Note: the PDK is modified. The flow below ran on IHP SG13G2 with a modified .lib file, in which the cells' delays, pin capacitances and power were randomly rescaled. The results are therefore not those of the original IHP SG13G2. The other PDK files (.lef, .gds, wire RC) are unchanged.

File: config.mk
export PLATFORM = ihp-sg13g2
export DESIGN_NAME = spike_frame_parser
export DESIGN_NICKNAME = d
export VERILOG_FILES = /design/src/rtl/spike_frame_parser.sv
export SDC_FILE = /design/constraint.sdc
export NUM_CORES = 1
export LEC_CHECK = 0
export BUFFER_PORTS_ARGS = -buffer_cell sg13g2_buf_2
export CAP_MARGIN = 20
export CORE_MARGIN = 20
export CORE_UTILIZATION = 60
export DETAILED_ROUTE_END_ITERATION = 8
export LIB_FILES = /design/modified/sg13g2_stdcell_typ_1p20V_25C.lib
export PLACE_DENSITY = 0.95
export SYNTH_ARGS = -nofsm -noshare
export SYNTH_HDL_FRONTEND = slang
export SYNTH_SLANG_ARGS = --single-unit
File: constraint.sdc
create_clock -name clk -period 2.8 [get_ports clk]
set_input_delay 0.14 -clock clk [delete_from_list [all_inputs] [get_ports clk]]
set_output_delay 0.14 -clock clk [all_outputs]
set_load 0.02 [all_outputs]
File: src/rtl/spike_frame_parser.sv
// Spike frame parser: drains the spike FIFO, strips SOF/EOF markers and
// streams payload words with first/last flags, frame length and error reports.
module spike_frame_parser #(
  parameter int unsigned      WIDTH     = 16,
  parameter logic [WIDTH-1:0] SOF       = 16'hFAF1,
  parameter logic [WIDTH-1:0] EOF       = 16'hF1FA,
  parameter int unsigned      MAX_LEN   = 256,
  parameter int unsigned      LEN_WIDTH = 9
) (
  input  logic                 clk,
  input  logic                 rstn,
  input  logic                 fifo_empty,
  output logic                 fifo_rd_en,
  input  logic [WIDTH-1:0]     fifo_rd_data,
  output logic                 m_valid,
  input  logic                 m_ready,
  output logic [WIDTH-1:0]     m_data,
  output logic                 m_first,
  output logic                 m_last,
  output logic                 frame_done,
  output logic [LEN_WIDTH-1:0] frame_len,
  output logic                 frame_err,
  output logic [1:0]           err_cause
);

  localparam logic [0:0] HUNT    = 1'b0;
  localparam logic [0:0] PAYLOAD = 1'b1;

  logic [0:0]           state_q, state_d;
  logic [WIDTH-1:0]     pending_q, pending_d;
  logic                 pending_valid_q, pending_valid_d;
  logic                 first_pending_q, first_pending_d;
  logic                 rd_inflight_q;
  logic [LEN_WIDTH-1:0] cnt_q, cnt_d;
  logic                 m_valid_d, m_first_d, m_last_d;
  logic [WIDTH-1:0]     m_data_d;
  logic                 frame_done_d, frame_err_d;
  logic [LEN_WIDTH-1:0] frame_len_d;
  logic [1:0]           err_cause_d;

  // Only issue a read when the output slot will be free on data return.
  assign fifo_rd_en = !fifo_empty && !rd_inflight_q && (!m_valid || m_ready);

  // Next-state: one word is evaluated in the cycle after our own read strobe.
  always_comb begin
    state_d         = state_q;
    pending_d       = pending_q;
    pending_valid_d = pending_valid_q;
    first_pending_d = first_pending_q;
    cnt_d           = cnt_q;
    m_valid_d       = m_valid;
    m_data_d        = m_data;
    m_first_d       = m_first;
    m_last_d        = m_last;
    frame_done_d    = 1'b0;
    frame_len_d     = frame_len;
    frame_err_d     = 1'b0;
    err_cause_d     = err_cause;

    if (m_valid && m_ready) begin
      m_valid_d = 1'b0;
      m_data_d  = '0;
      m_first_d = 1'b0;
      m_last_d  = 1'b0;
    end

    if (rd_inflight_q) begin
      case (state_q)
        HUNT: begin
          if (fifo_rd_data == SOF) begin
            state_d         = PAYLOAD;
            cnt_d           = '0;
            pending_valid_d = 1'b0;
            first_pending_d = 1'b1;
          end
        end
        default: begin
          if (fifo_rd_data == SOF) begin
            frame_err_d     = 1'b1;
            err_cause_d     = 2'b01;
            pending_valid_d = 1'b0;
            cnt_d           = '0;
            first_pending_d = 1'b1;
          end else if (fifo_rd_data == EOF) begin
            if (pending_valid_q) begin
              m_valid_d = 1'b1;
              m_data_d  = pending_q;
              m_first_d = first_pending_q;
              m_last_d  = 1'b1;
            end
            frame_done_d    = 1'b1;
            frame_len_d     = cnt_q;
            pending_valid_d = 1'b0;
            state_d         = HUNT;
          end else if (cnt_q == LEN_WIDTH'(MAX_LEN)) begin
            frame_err_d     = 1'b1;
            err_cause_d     = 2'b10;
            pending_valid_d = 1'b0;
            state_d         = HUNT;
          end else begin
            // Lookahead: a word is released only once its successor is known.
            if (pending_valid_q) begin
              m_valid_d       = 1'b1;
              m_data_d        = pending_q;
              m_first_d       = first_pending_q;
              m_last_d        = 1'b0;
              first_pending_d = 1'b0;
            end
            pending_d       = fifo_rd_data;
            pending_valid_d = 1'b1;
            cnt_d           = cnt_q + LEN_WIDTH'(1);
          end
        end
      endcase
    end
  end

  always_ff @(posedge clk or negedge rstn) begin
    if (!rstn) begin
      state_q         <= HUNT;
      pending_q       <= '0;
      pending_valid_q <= 1'b0;
      first_pending_q <= 1'b0;
      rd_inflight_q   <= 1'b0;
      cnt_q           <= '0;
      m_valid         <= 1'b0;
      m_data          <= '0;
      m_first         <= 1'b0;
      m_last          <= 1'b0;
      frame_done      <= 1'b0;
      frame_len       <= '0;
      frame_err       <= 1'b0;
      err_cause       <= 2'b00;
    end else begin
      state_q         <= state_d;
      pending_q       <= pending_d;
      pending_valid_q <= pending_valid_d;
      first_pending_q <= first_pending_d;
      rd_inflight_q   <= fifo_rd_en;
      cnt_q           <= cnt_d;
      m_valid         <= m_valid_d;
      m_data          <= m_data_d;
      m_first         <= m_first_d;
      m_last          <= m_last_d;
      frame_done      <= frame_done_d;
      frame_len       <= frame_len_d;
      frame_err       <= frame_err_d;
      err_cause       <= err_cause_d;
    end
  end

endmodule

File: ihp-sg13g2_excerpts/config.mk
# Some lines of ihp-sg13g2/config.mk
# A value set with ?= is a default, which the design's own settings replace.
export DONT_USE_CELLS += \
sg13g2_lgcp_1 \
sg13g2_sighold \
sg13g2_slgcp_1 \
sg13g2_dfrbp_2
export MIN_ROUTING_LAYER    ?= Metal2
export MAX_ROUTING_LAYER    ?= Metal5
File: ihp-sg13g2_excerpts/tech.lef
# Some lines of ihp-sg13g2/lef/sg13g2_tech.lef
LAYER Metal1
  TYPE ROUTING ;
  DIRECTION HORIZONTAL ;
  PITCH 0.42 ;
  WIDTH 0.16 ;
END Metal1
LAYER Metal2
  TYPE ROUTING ;
  DIRECTION VERTICAL ;
  PITCH 0.48 ;
  WIDTH 0.20 ;
END Metal2
LAYER Metal3
  TYPE ROUTING ;
  DIRECTION HORIZONTAL ;
  PITCH 0.42 ;
  WIDTH 0.20 ;
END Metal3
LAYER Metal4
  TYPE ROUTING ;
  DIRECTION VERTICAL ;
  PITCH 0.48 ;
  WIDTH 0.20 ;
END Metal4
LAYER Metal5
  TYPE ROUTING ;
  DIRECTION HORIZONTAL ;
  PITCH 0.42 ;
  WIDTH 0.20 ;
END Metal5
# Some lines of ihp-sg13g2/lef/sg13g2_stdcell.lef
SITE CoreSite
  CLASS CORE ;
  SIZE 0.48 BY 3.78 ;
END CoreSite
File: ihp-sg13g2_excerpts/setRC.tcl
# Some lines of ihp-sg13g2/setRC.tcl
# kohm/um and pF/um, for estimates until the routed wires are extracted.
set_layer_rc -layer Metal2 -resistance 2.53519E-03 -capacitance 1.69121E-04
set_layer_rc -layer Metal3 -resistance 1.54329E-03 -capacitance 1.82832E-04
set_layer_rc -layer Metal4 -resistance 6.31424E-04 -capacitance 1.66454E-04
set_layer_rc -layer Metal5 -resistance 6.84051E-04 -capacitance 8.57431E-05
set_wire_rc -signal -resistance 2.07259E-03 -capacitance 1.73072E-04
set_wire_rc -clock -resistance 2.48603E-03 -capacitance 1.44812E-04
File: ihp-sg13g2_excerpts/modified/cells.lib
/* Modified .lib (not the original IHP SG13G2 values) */
/* Excerpt of the modified library that the flow read. Cells: for some kinds of gate, the type with
   the most instances after synthesis. It also covers part of the worst setup path after layout.
   Some of that path's arcs have their delay table, with only the index points near the path's slews
   and loads. Of an arc's conditions, only those that set its delay on the path are kept. Further
   tables are examples, with their first few index points only. Other cells, attributes and tables
   are omitted. */
/* /design/modified/sg13g2_stdcell_typ_1p20V_25C.lib (modified) */
library (sg13g2_stdcell_typ_1p20V_25C) {
  delay_model : table_lookup;
  capacitive_load_unit (1,pf);
  leakage_power_unit : "1pW";
  time_unit : "1ns";
  voltage_unit : "1V";
  nom_voltage : 1.2;
  power_lut_template (POWER_7x7ds1) {
    variable_1 : input_transition_time;
    variable_2 : total_output_net_capacitance;
  }
  lu_table_template (TIMING_DELAY_7x7ds1) {
    variable_1 : input_net_transition;
    variable_2 : total_output_net_capacitance;
  }
  power_lut_template (passive_POWER_7x1ds1) {
    variable_1 : input_transition_time;
  }
  cell (sg13g2_a21oi_1) {
    area : 9.072;
    cell_leakage_power : 113.332;
    pin (Y) {
      direction : "output";
      function : "!((A1*A2)+B1)";
      timing () {
        related_pin : "A1";
        timing_sense : negative_unate;
        timing_type : combinational;
        cell_rise (TIMING_DELAY_7x7ds1) {
          index_1 ("0.0186, 0.0966");
          index_2 ("0.001, 0.0234");
          values ( \
            "0.0351826, 0.134027", \
            "0.0544859, 0.158371" \
          );
        }
      }
    }
    pin (A1) {
      direction : "input";
      capacitance : 0.00352629;
    }
    pin (A2) {
      direction : "input";
      capacitance : 0.0035679;
    }
    pin (B1) {
      direction : "input";
      capacitance : 0.0033676;
    }
  }
  cell (sg13g2_and2_1) {
    area : 9.072;
    cell_leakage_power : 167.884;
    pin (X) {
      direction : "output";
      function : "(A*B)";
      internal_power () {
        related_pin : "B";
        rise_power (POWER_7x7ds1) {
          index_1 ("0.0186, 0.0966, 0.174");
          index_2 ("0.001, 0.0234");
          values ( \
            "0.00572132, 0.006016", \
            "0.00554082, 0.0058046", \
            "0.00550794, 0.00572782" \
          );
        }
      }
    }
    pin (A) {
      direction : "input";
      capacitance : 0.0031782;
    }
    pin (B) {
      direction : "input";
      capacitance : 0.00317015;
    }
  }
  cell (sg13g2_and4_1) {
    area : 14.5152;
    pin (X) {
      direction : "output";
      function : "(A*B*C*D)";
      timing () {
        related_pin : "C";
        timing_sense : positive_unate;
        timing_type : combinational;
        cell_fall (TIMING_DELAY_7x7ds1) {
          index_1 ("0.0186, 0.0966");
          index_2 ("0.001, 0.0234, 0.039, 0.0648");
          values ( \
            "0.0715273, 0.128967, 0.163468, 0.219814", \
            "0.109487, 0.167681, 0.202308, 0.258747" \
          );
        }
      }
    }
    pin (A) {
      direction : "input";
      capacitance : 0.00296221;
    }
    pin (B) {
      direction : "input";
      capacitance : 0.00311974;
    }
    pin (C) {
      direction : "input";
      capacitance : 0.00311399;
    }
    pin (D) {
      direction : "input";
      capacitance : 0.00312394;
    }
  }
  cell (sg13g2_buf_1) {
    area : 7.2576;
    cell_leakage_power : 111.42;
    pin (X) {
      direction : "output";
      function : "A";
      timing () {
        related_pin : "A";
        timing_sense : positive_unate;
        timing_type : combinational;
        cell_rise (TIMING_DELAY_7x7ds1) {
          index_1 ("0.0186, 0.0966, 0.174, 0.3294");
          index_2 ("0.0234, 0.039, 0.0648, 0.108");
          values ( \
            "0.101477, 0.139824, 0.203121, 0.308853", \
            "0.131321, 0.16973, 0.232927, 0.338821", \
            "0.150286, 0.188622, 0.251926, 0.357678", \
            "0.17838, 0.216644, 0.279661, 0.38529" \
          );
        }
      }
    }
    pin (A) {
      direction : "input";
      capacitance : 0.00219549;
    }
  }
  cell (sg13g2_dfrbpq_1) {
    area : 48.9888;
    cell_leakage_power : 929.139;
    pin (Q) {
      direction : "output";
      function : "IQ";
      timing () {
        related_pin : "CLK";
        timing_sense : non_unate;
        timing_type : rising_edge;
        cell_rise (TIMING_DELAY_7x7ds1) {
          index_1 ("0.0186, 0.0966");
          index_2 ("0.001, 0.0234, 0.039");
          values ( \
            "0.17038, 0.241496, 0.28871", \
            "0.211332, 0.283075, 0.330416" \
          );
        }
      }
    }
    pin (CLK) {
      direction : "input";
      capacitance : 0.00252041;
      internal_power () {
        rise_power (passive_POWER_7x1ds1) {
          index_1 ("0.0186, 0.0966, 0.174");
          values ( \
            "0.00718042, 0.00692933, 0.00694648" \
          );
        }
      }
    }
    pin (D) {
      direction : "input";
      capacitance : 0.00129185;
    }
    pin (RESET_B) {
      direction : "input";
      capacitance : 0.00462886;
    }
    ff (IQ,IQN) {
      clear : "RESET_B'";
      clocked_on : "CLK";
      next_state : "D";
    }
  }
  cell (sg13g2_inv_1) {
    area : 5.4432;
    cell_leakage_power : 127.896;
    pin (Y) {
      direction : "output";
      function : "!(A)";
      timing () {
        related_pin : "A";
        timing_sense : negative_unate;
        timing_type : combinational;
        cell_rise (TIMING_DELAY_7x7ds1) {
          index_1 ("0.0186, 0.0966, 0.174");
          index_2 ("0.001, 0.0234");
          values ( \
            "0.0193308, 0.0798031", \
            "0.0374434, 0.119736", \
            "0.0464917, 0.151368" \
          );
        }
      }
    }
    pin (A) {
      direction : "input";
      capacitance : 0.00260938;
    }
  }
  cell (sg13g2_mux2_1) {
    area : 18.144;
    cell_leakage_power : 246.339;
    pin (X) {
      direction : "output";
      function : "(!S*A0)+(S*A1)";
      internal_power () {
        related_pin : "S";
        rise_power (POWER_7x7ds1) {
          index_1 ("0.0186, 0.0966, 0.174");
          index_2 ("0.001, 0.0234, 0.039");
          values ( \
            "0.00680758, 0.00709303, 0.00711365", \
            "0.00673907, 0.00701005, 0.00705385", \
            "0.00671567, 0.00693355, 0.00697975" \
          );
        }
      }
    }
    pin (A0) {
      direction : "input";
      capacitance : 0.00228005;
    }
    pin (A1) {
      direction : "input";
      capacitance : 0.00236538;
    }
    pin (S) {
      direction : "input";
      capacitance : 0.00414125;
    }
  }
  cell (sg13g2_mux2_2) {
    area : 19.9584;
    pin (X) {
      direction : "output";
      function : "(!S*A0)+(S*A1)";
      timing () {
        related_pin : "S";
        timing_sense : negative_unate;
        timing_type : combinational;
        when : "(A0 * !A1)";
        cell_fall (TIMING_DELAY_7x7ds1) {
          index_1 ("0.0966, 0.174");
          index_2 ("0.001, 0.0468, 0.078");
          values ( \
            "0.210716, 0.296658, 0.337903", \
            "0.23394, 0.319671, 0.361098" \
          );
        }
      }
    }
    pin (A0) {
      direction : "input";
      capacitance : 0.00227311;
    }
    pin (A1) {
      direction : "input";
      capacitance : 0.00235772;
    }
    pin (S) {
      direction : "input";
      capacitance : 0.00413459;
    }
  }
  cell (sg13g2_nand2_1) {
    area : 7.2576;
    cell_leakage_power : 132.43;
    pin (Y) {
      direction : "output";
      function : "!(A*B)";
      timing () {
        related_pin : "A";
        timing_sense : negative_unate;
        timing_type : combinational;
        cell_rise (TIMING_DELAY_7x7ds1) {
          index_1 ("0.0186, 0.0966, 0.174");
          index_2 ("0.001, 0.0234, 0.039");
          values ( \
            "0.0258985, 0.0990207, 0.148309", \
            "0.0498244, 0.147645, 0.198692", \
            "0.0617644, 0.186171, 0.243315" \
          );
        }
      }
    }
    pin (A) {
      direction : "input";
      capacitance : 0.00259734;
    }
    pin (B) {
      direction : "input";
      capacitance : 0.00268031;
    }
  }
  cell (sg13g2_nor2_1) {
    area : 7.2576;
    cell_leakage_power : 162.53;
    pin (Y) {
      direction : "output";
      function : "!(A+B)";
    }
    pin (A) {
      direction : "input";
      capacitance : 0.00340556;
    }
    pin (B) {
      direction : "input";
      capacitance : 0.00326935;
    }
  }
  cell (sg13g2_nor3_2) {
    area : 16.3296;
    pin (Y) {
      direction : "output";
      function : "!(A+B+C)";
      timing () {
        related_pin : "B";
        timing_sense : negative_unate;
        timing_type : combinational;
        cell_rise (TIMING_DELAY_7x7ds1) {
          index_1 ("0.0966, 0.174, 0.3294");
          index_2 ("0.001, 0.0468");
          values ( \
            "0.0954907, 0.319382", \
            "0.111071, 0.347402", \
            "0.130344, 0.400903" \
          );
        }
      }
    }
    pin (A) {
      direction : "input";
      capacitance : 0.00645085;
    }
    pin (B) {
      direction : "input";
      capacitance : 0.00644202;
    }
    pin (C) {
      direction : "input";
      capacitance : 0.00624047;
    }
  }
  cell (sg13g2_o21ai_1) {
    area : 9.072;
    cell_leakage_power : 160.833;
    pin (Y) {
      direction : "output";
      function : "!((A1+A2)*B1)";
      timing () {
        related_pin : "A1";
        timing_sense : negative_unate;
        timing_type : combinational;
        cell_rise (TIMING_DELAY_7x7ds1) {
          index_1 ("0.0186, 0.0966");
          index_2 ("0.001, 0.0234, 0.039");
          values ( \
            "0.0474575, 0.158775, 0.234999", \
            "0.0676973, 0.181783, 0.258207" \
          );
        }
      }
    }
    pin (A1) {
      direction : "input";
      capacitance : 0.00337155;
    }
    pin (A2) {
      direction : "input";
      capacitance : 0.0033406;
    }
    pin (B1) {
      direction : "input";
      capacitance : 0.00320963;
    }
  }
  cell (sg13g2_or2_1) {
    area : 9.072;
    cell_leakage_power : 159.704;
    pin (X) {
      direction : "output";
      function : "(A+B)";
      timing () {
        related_pin : "A";
        timing_sense : positive_unate;
        timing_type : combinational;
        cell_rise (TIMING_DELAY_7x7ds1) {
          index_1 ("0.0186, 0.0966");
          index_2 ("0.001, 0.0234, 0.039");
          values ( \
            "0.0653854, 0.141916, 0.192298", \
            "0.108495, 0.185632, 0.236076" \
          );
        }
      }
    }
    pin (A) {
      direction : "input";
      capacitance : 0.00266625;
    }
    pin (B) {
      direction : "input";
      capacitance : 0.00248089;
    }
  }
}
Results with the modified .lib:
Cells and area after synthesis, for the excerpt's cell types --
Instances and area:
- dfrbpq_1 | count 61, total area 2988.3 sq um
- mux2_1 | count 33, total area 598.8 sq um
- and2_1 | count 25, total area 226.8 sq um
- nand2_1 | count 18, total area 130.6 sq um
- o21ai_1 | count 10, total area 90.7 sq um
- mux2_2 | count 9, total area 179.6 sq um
- a21oi_1 | count 8, total area 72.6 sq um
- nor2_1 | count 7, total area 50.8 sq um
- and4_1 | count 6, total area 87.1 sq um
- inv_1 | count 5, total area 27.2 sq um
- or2_1 | count 3, total area 27.2 sq um
- buf_1 | count 3, total area 21.8 sq um
- nor3_2 | count 1, total area 16.3 sq um
- types not in the excerpt (19) | count 47, total area 596.9 sq um
- total | count 236, total area 5114.8 sq um

Cell delays on the worst setup path of the routed design --
Extracted parasitics: loads include the wires, and delays are computed at the effective capacitance, not at the whole load.
Start of the path: kind reg-to-reg, launch clock arrival 0.2778 ns
Arcs:
- dfrbpq_1 | pins CLK to Q, edges rise to rise, wire delay to the input 0.0000 ns, input transition 0.0250 ns, load 0.0378 pF, cell delay 0.2879 ns, output arrival 0.5657 ns
- nor4_1 | pins B to Y, edges rise to fall, wire delay to the input 0.0009 ns, input transition 0.1725 ns, load 0.0074 pF, cell delay 0.1135 ns, output arrival 0.6801 ns
- and4_1 | pins C to X, edges fall to fall, wire delay to the input 0.0000 ns, input transition 0.0726 ns, load 0.0312 pF, cell delay 0.1730 ns, output arrival 0.8531 ns
- nor3_2 | pins B to Y, edges fall to rise, wire delay to the input 0.0003 ns, input transition 0.1029 ns, load 0.0339 pF, cell delay 0.2583 ns, output arrival 1.1118 ns
- buf_1 | pins A to X, edges rise to rise, wire delay to the input 0.0000 ns, input transition 0.2581 ns, load 0.0385 pF, cell delay 0.2022 ns, output arrival 1.3140 ns
- buf_1 | pins A to X, edges rise to rise, wire delay to the input 0.0002 ns, input transition 0.1434 ns, load 0.0426 pF, cell delay 0.1898 ns, output arrival 1.5041 ns
- mux2_2 | pins S to X, edges rise to fall, wire delay to the input 0.0004 ns, input transition 0.1575 ns, load 0.0038 pF, cell delay 0.2342 ns, output arrival 1.7387 ns
At the end point: arrival 1.7388 ns, required time 2.9438 ns, setup slack 1.2051 ns

Results with the modified .lib:
==> impl_summary.txt <==
----------------------------------------------------
[Logic synthesis]
  Cell Area, Synth ... 5110 um2
  Multiplexer area fraction after synthesis ... 0.152
  Synth warn ... 1
  Top-area cell type share of the netlist area ... 0.584
  Commonest register cell after synthesis ... dfrbpq_1
  Dominant combinational cell family by area after synthesis ... simple AND/OR/NAND/NOR gates
  Area fraction in and, or, nand and nor cells after synthesis ... 0.178
  Avg Inst Size Synth ... 21.7 um2
  Syn nets ... around 260
  Flops & latches, synth ... 61
  Sequential element share of the synthesized area ... 0.584
  Compound-gate portion of the synthesized area ... 0.0500
  Number of distinct standard cells referenced by the synthesized netlist ... 32
  Dominant cells by area after synthesis ... dfrbpq_1, mux2_1, and2_1, mux2_2, nand2_1
  Cell type contributing the most total cell area after synthesis ... dfrbpq_1
  Post-synthesis xor/xnor area fraction ... 0
  Post-Synthesis Cells ... roughly 240

[Routing]
  Routed wire per std cell ... between 20 and 30 um
  Routed via count divided by cell count ... roughly 6.5
  First DRT Iteration DRCs ... 131
  Aggregate routed wire length ... 9290 um
  Number of antenna-violating nets in the routed design ... 0
  Vias ... about 2000
  Number of detailed-route iterations in the first pass ... 4
  DRC violation count after routing ... 0

[Floorplanning]
  Cell row count ... 23
  Starting density of the core ... 0.638
  CORE AREA ... 8010 um2
  Full die area ... 17500 um2
  Number of top-level pins ... 53
  DIE HEIGHT ... between 100 and 150 um
  Horizontal extent of the die ... 132 um
  Tapcells ... 0

[Hold path]
  Number of cells traversed by the worst hold path ... 3
  Classification of the worst-slack hold path ... in -> reg

[Global routing]
  Combined global-route utilization of all metal layers ... 0.0749
  GRT Residual Overflow ... 0
  First-pass GRT wire length ... 14300 um
  Number of antenna violations at the first check in global routing ... 0
  Number of global-route vias before repair ... 2119
  Pin count of the biggest net entering global routing ... 17

[Critical path]
  Top Family by Delay on Critical Path ... simple AND/OR/NAND/NOR gates
  CP dominant cell by count ... buf_1
  R2R Path Start ... cnt_q[1]
  Logic depth of the worst register-to-register path ... 6
  CP peak stage delay ... 0.29 ns
  Maximum fanout count along the critical path ... 8
  Critical path data arrival time ... 1.74 ns
  Capture point of the worst path ... pending_q[15]
  CP cell instances ... nor4_1, and4_1, nor3_2, buf_1, buf_1, mux2_2
  CP Capture Type ... flop
  Critical path data required time ... between 2 and 3 ns
  Capture point of the worst reg-to-reg path ... pending_q[15]
  Worst-case register-to-register setup slack ... around 1.2 ns
  Kind of start point of the critical path ... flop
  Bufs and invs on worst path ... 2
  Critical Path Start ... cnt_q[1]
  Worst Setup Path Type ... reg -> reg
  Slowest CP cell ... dfrbpq_1
  Critical path depth ... 6

[Timing]
  Slew margin rel. ... 0.835
  Hold violation total from the final report ... 0
  Tmin final ... approximately 1.6 ns
  Max Transition Viols Final ... 0
  Pin slew with the least headroom to its limit ... around 0.41 ns
  Tcrit/Tclk final ... 0.570
  Hold_ws ... 0.0553 ns
  Number of max-fanout violations in the final report ... 1
  Top achievable clock speed ... 627 MHz
  Setup repair after global routing missed its margin ... false
  Setup TNS after final layout ... 0 ns
  Number of endpoints failing setup at the final stage ... 0
  Setup Skew ... 0.00627 ns

[Layout]
  Non-filler cells in the finished layout ... 317
  Core Util, Final ... 0.745
  Total number of nets in the final design ... 336
  Fraction of layout instances using a drive strength above 1 ... 0.262
  Synth-to-Final Area Change ... 16.8%
  # diodes ... 0

[Power and ir drop]
  Total chip power ... 1.37 mW
  IR drop worst, VDD ... 1.79 mV
  P per Cell Area ... 230 nW/um2
  Pleak ... around 260 nW

[Placed design]
  Count of buffers inserted at the top-level ports ... 52
  Count of placed standard cells including taps ... 297
  Routability-driven placement congestion ratio ... between 0.5 and 0.6
  Half-perimeter wire length after placement ... 7160 um

[Clocking]
  Number of instances resized during post-cts repair ... 0
  Clock latency on the worst-skew pair ... 0.28 ns
  Num Clock Sinks ... 61
  Max Root-Sink Buffers ... 2
  Master cell of the clock root buffer ... buf_4
  CTS tree ... built
  Register clock-pin slew on the reported worst setup and hold paths ... about 0.030 ns
  Number of H-tree levels ... 4
  Number of post-CTS setup repair buffers ... 0
  Quantity of hold-fixing buffers added after cts ... 0
  Total clock buffers created by CTS ... 17

[Status]
  Run status ... finished with violations
  Violated checks ... max-fanout violations

[Flow run]
  Number of violations of the max-capacitance limit ... 0

----------------------------------------------------
## routing by layer
layer	wire, um	part of all wire	global-route usage	vias up
Metal1	-	-	-	1052
Metal2	5160	0.56	0.203	942
Metal3	3750	0.40	0.109	64
Metal4	350	0.038	0	2
Metal5	29	0.0031	0	-
## cell type report
type,instances,area [um2]
clock buffers,17,392
clock inverters,3,16.3
fillers,328,2040
inverters,5,27.2
multi-input cells,161,1950
flip-flops and latches,61,2990
repair buffers,70,602
## logic make-up (layout without fill, tap and decap cells)
family	Yosys count	count (layout)
AND/OR/NAND/NOR	94	94
AO/OA/AOI/OAI	25	25
flip-flops	61	61
buffers and inverters	14	95
multiplexers	42	42
## registers in the layout, indices dropped and copies added (netlist names)
signal	flops
m_first	1
first_pending_q	1
frame_len	9
cnt_q	9
m_valid	1
frame_err	1
state_q	1
pending_valid_q	1
pending_q	16
m_data	16
frame_done	1
rd_inflight_q	1
err_cause	2
m_last	1
## power breakdown
| group | total, mW | switching (mW) | internal (mW) |
|---|---|---|---|
| Clock | 0.566 | 0.223 | 0.343 |
| Sequential | 0.769 | 0.00525 | 0.764 |
| Combinational | 0.0377 | 0.0242 | 0.0135 |
## cells in the final DEF, fill, tap and decap left out
cell type	Yosys	layout
nand2b_1	4	4
a21o_1	3	3
and3_1	2	2
nor2_1	7	7
a22oi_1	1	1
or2_1	3	3
o21ai_1	10	10
buf_8	2	16
buf_2	1	52
and4_1	6	6
buf_4	1	1
nand3_1	7	7
mux2_1	33	33
nand2_1	18	18
and2_1	25	25
buf_1	3	18
nor3_2	1	1
nand3b_1	3	3
nand4_1	6	6
inv_1	5	8
nand2_2	1	1
nor3_1	5	5
a221oi_1	3	3
mux2_2	9	9
nor4_1	2	2
nor4_2	2	2
or3_2	1	1
a21oi_1	8	8
nor2b_1	1	1
dfrbpq_1	61	61
## cell usage after synthesis (2+ instances only)
master	count
buf_8	2
nor2_1	7
buf_1	3
a21o_1	3
nor3_1	5
a221oi_1	3
mux2_2	9
and3_1	2
nand3b_1	3
and2_1	25
nand2b_1	4
and4_1	6
nand4_1	6
nor4_1	2
or2_1	3
nand2_1	18
o21ai_1	10
a21oi_1	8
nand3_1	7
mux2_1	33
nor4_2	2
inv_1	5
dfrbpq_1	61
## worst min-delay path, cell delays in order
cell and delay, ns:
buf_2 0.05, nor2_1 0.03, and2_1 0.07
## worst min path at each step
stage,from,endpoint,slack [ns]
6_report,fifo_empty,rd_inflight_q,0.06
5_1_grt,fifo_rd_data[14],pending_q[14],0.04
4_1_cts,fifo_empty,rd_inflight_q,0.05
3_5_place_dp,err_cause[1],err_cause[1],0.28
3_3_place_gp,err_cause[1],err_cause[1],0.27
2_1_floorplan,rstn,cnt_q[0],0.25
## per-stage QoR
| step | cell area (um2) | setup WS (ns) |
|---|---|---|
| finish | 5970 | 1.21 |
| global route | 5970 | 1.13 |
| CTS | 5970 | 1.21 |
| detailed placement | 5560 | 0.988 |
| global placement | 5560 | 1.05 |
| floorplan | 5110 | 1.43 |
Power figures use the tool's default switching activity.
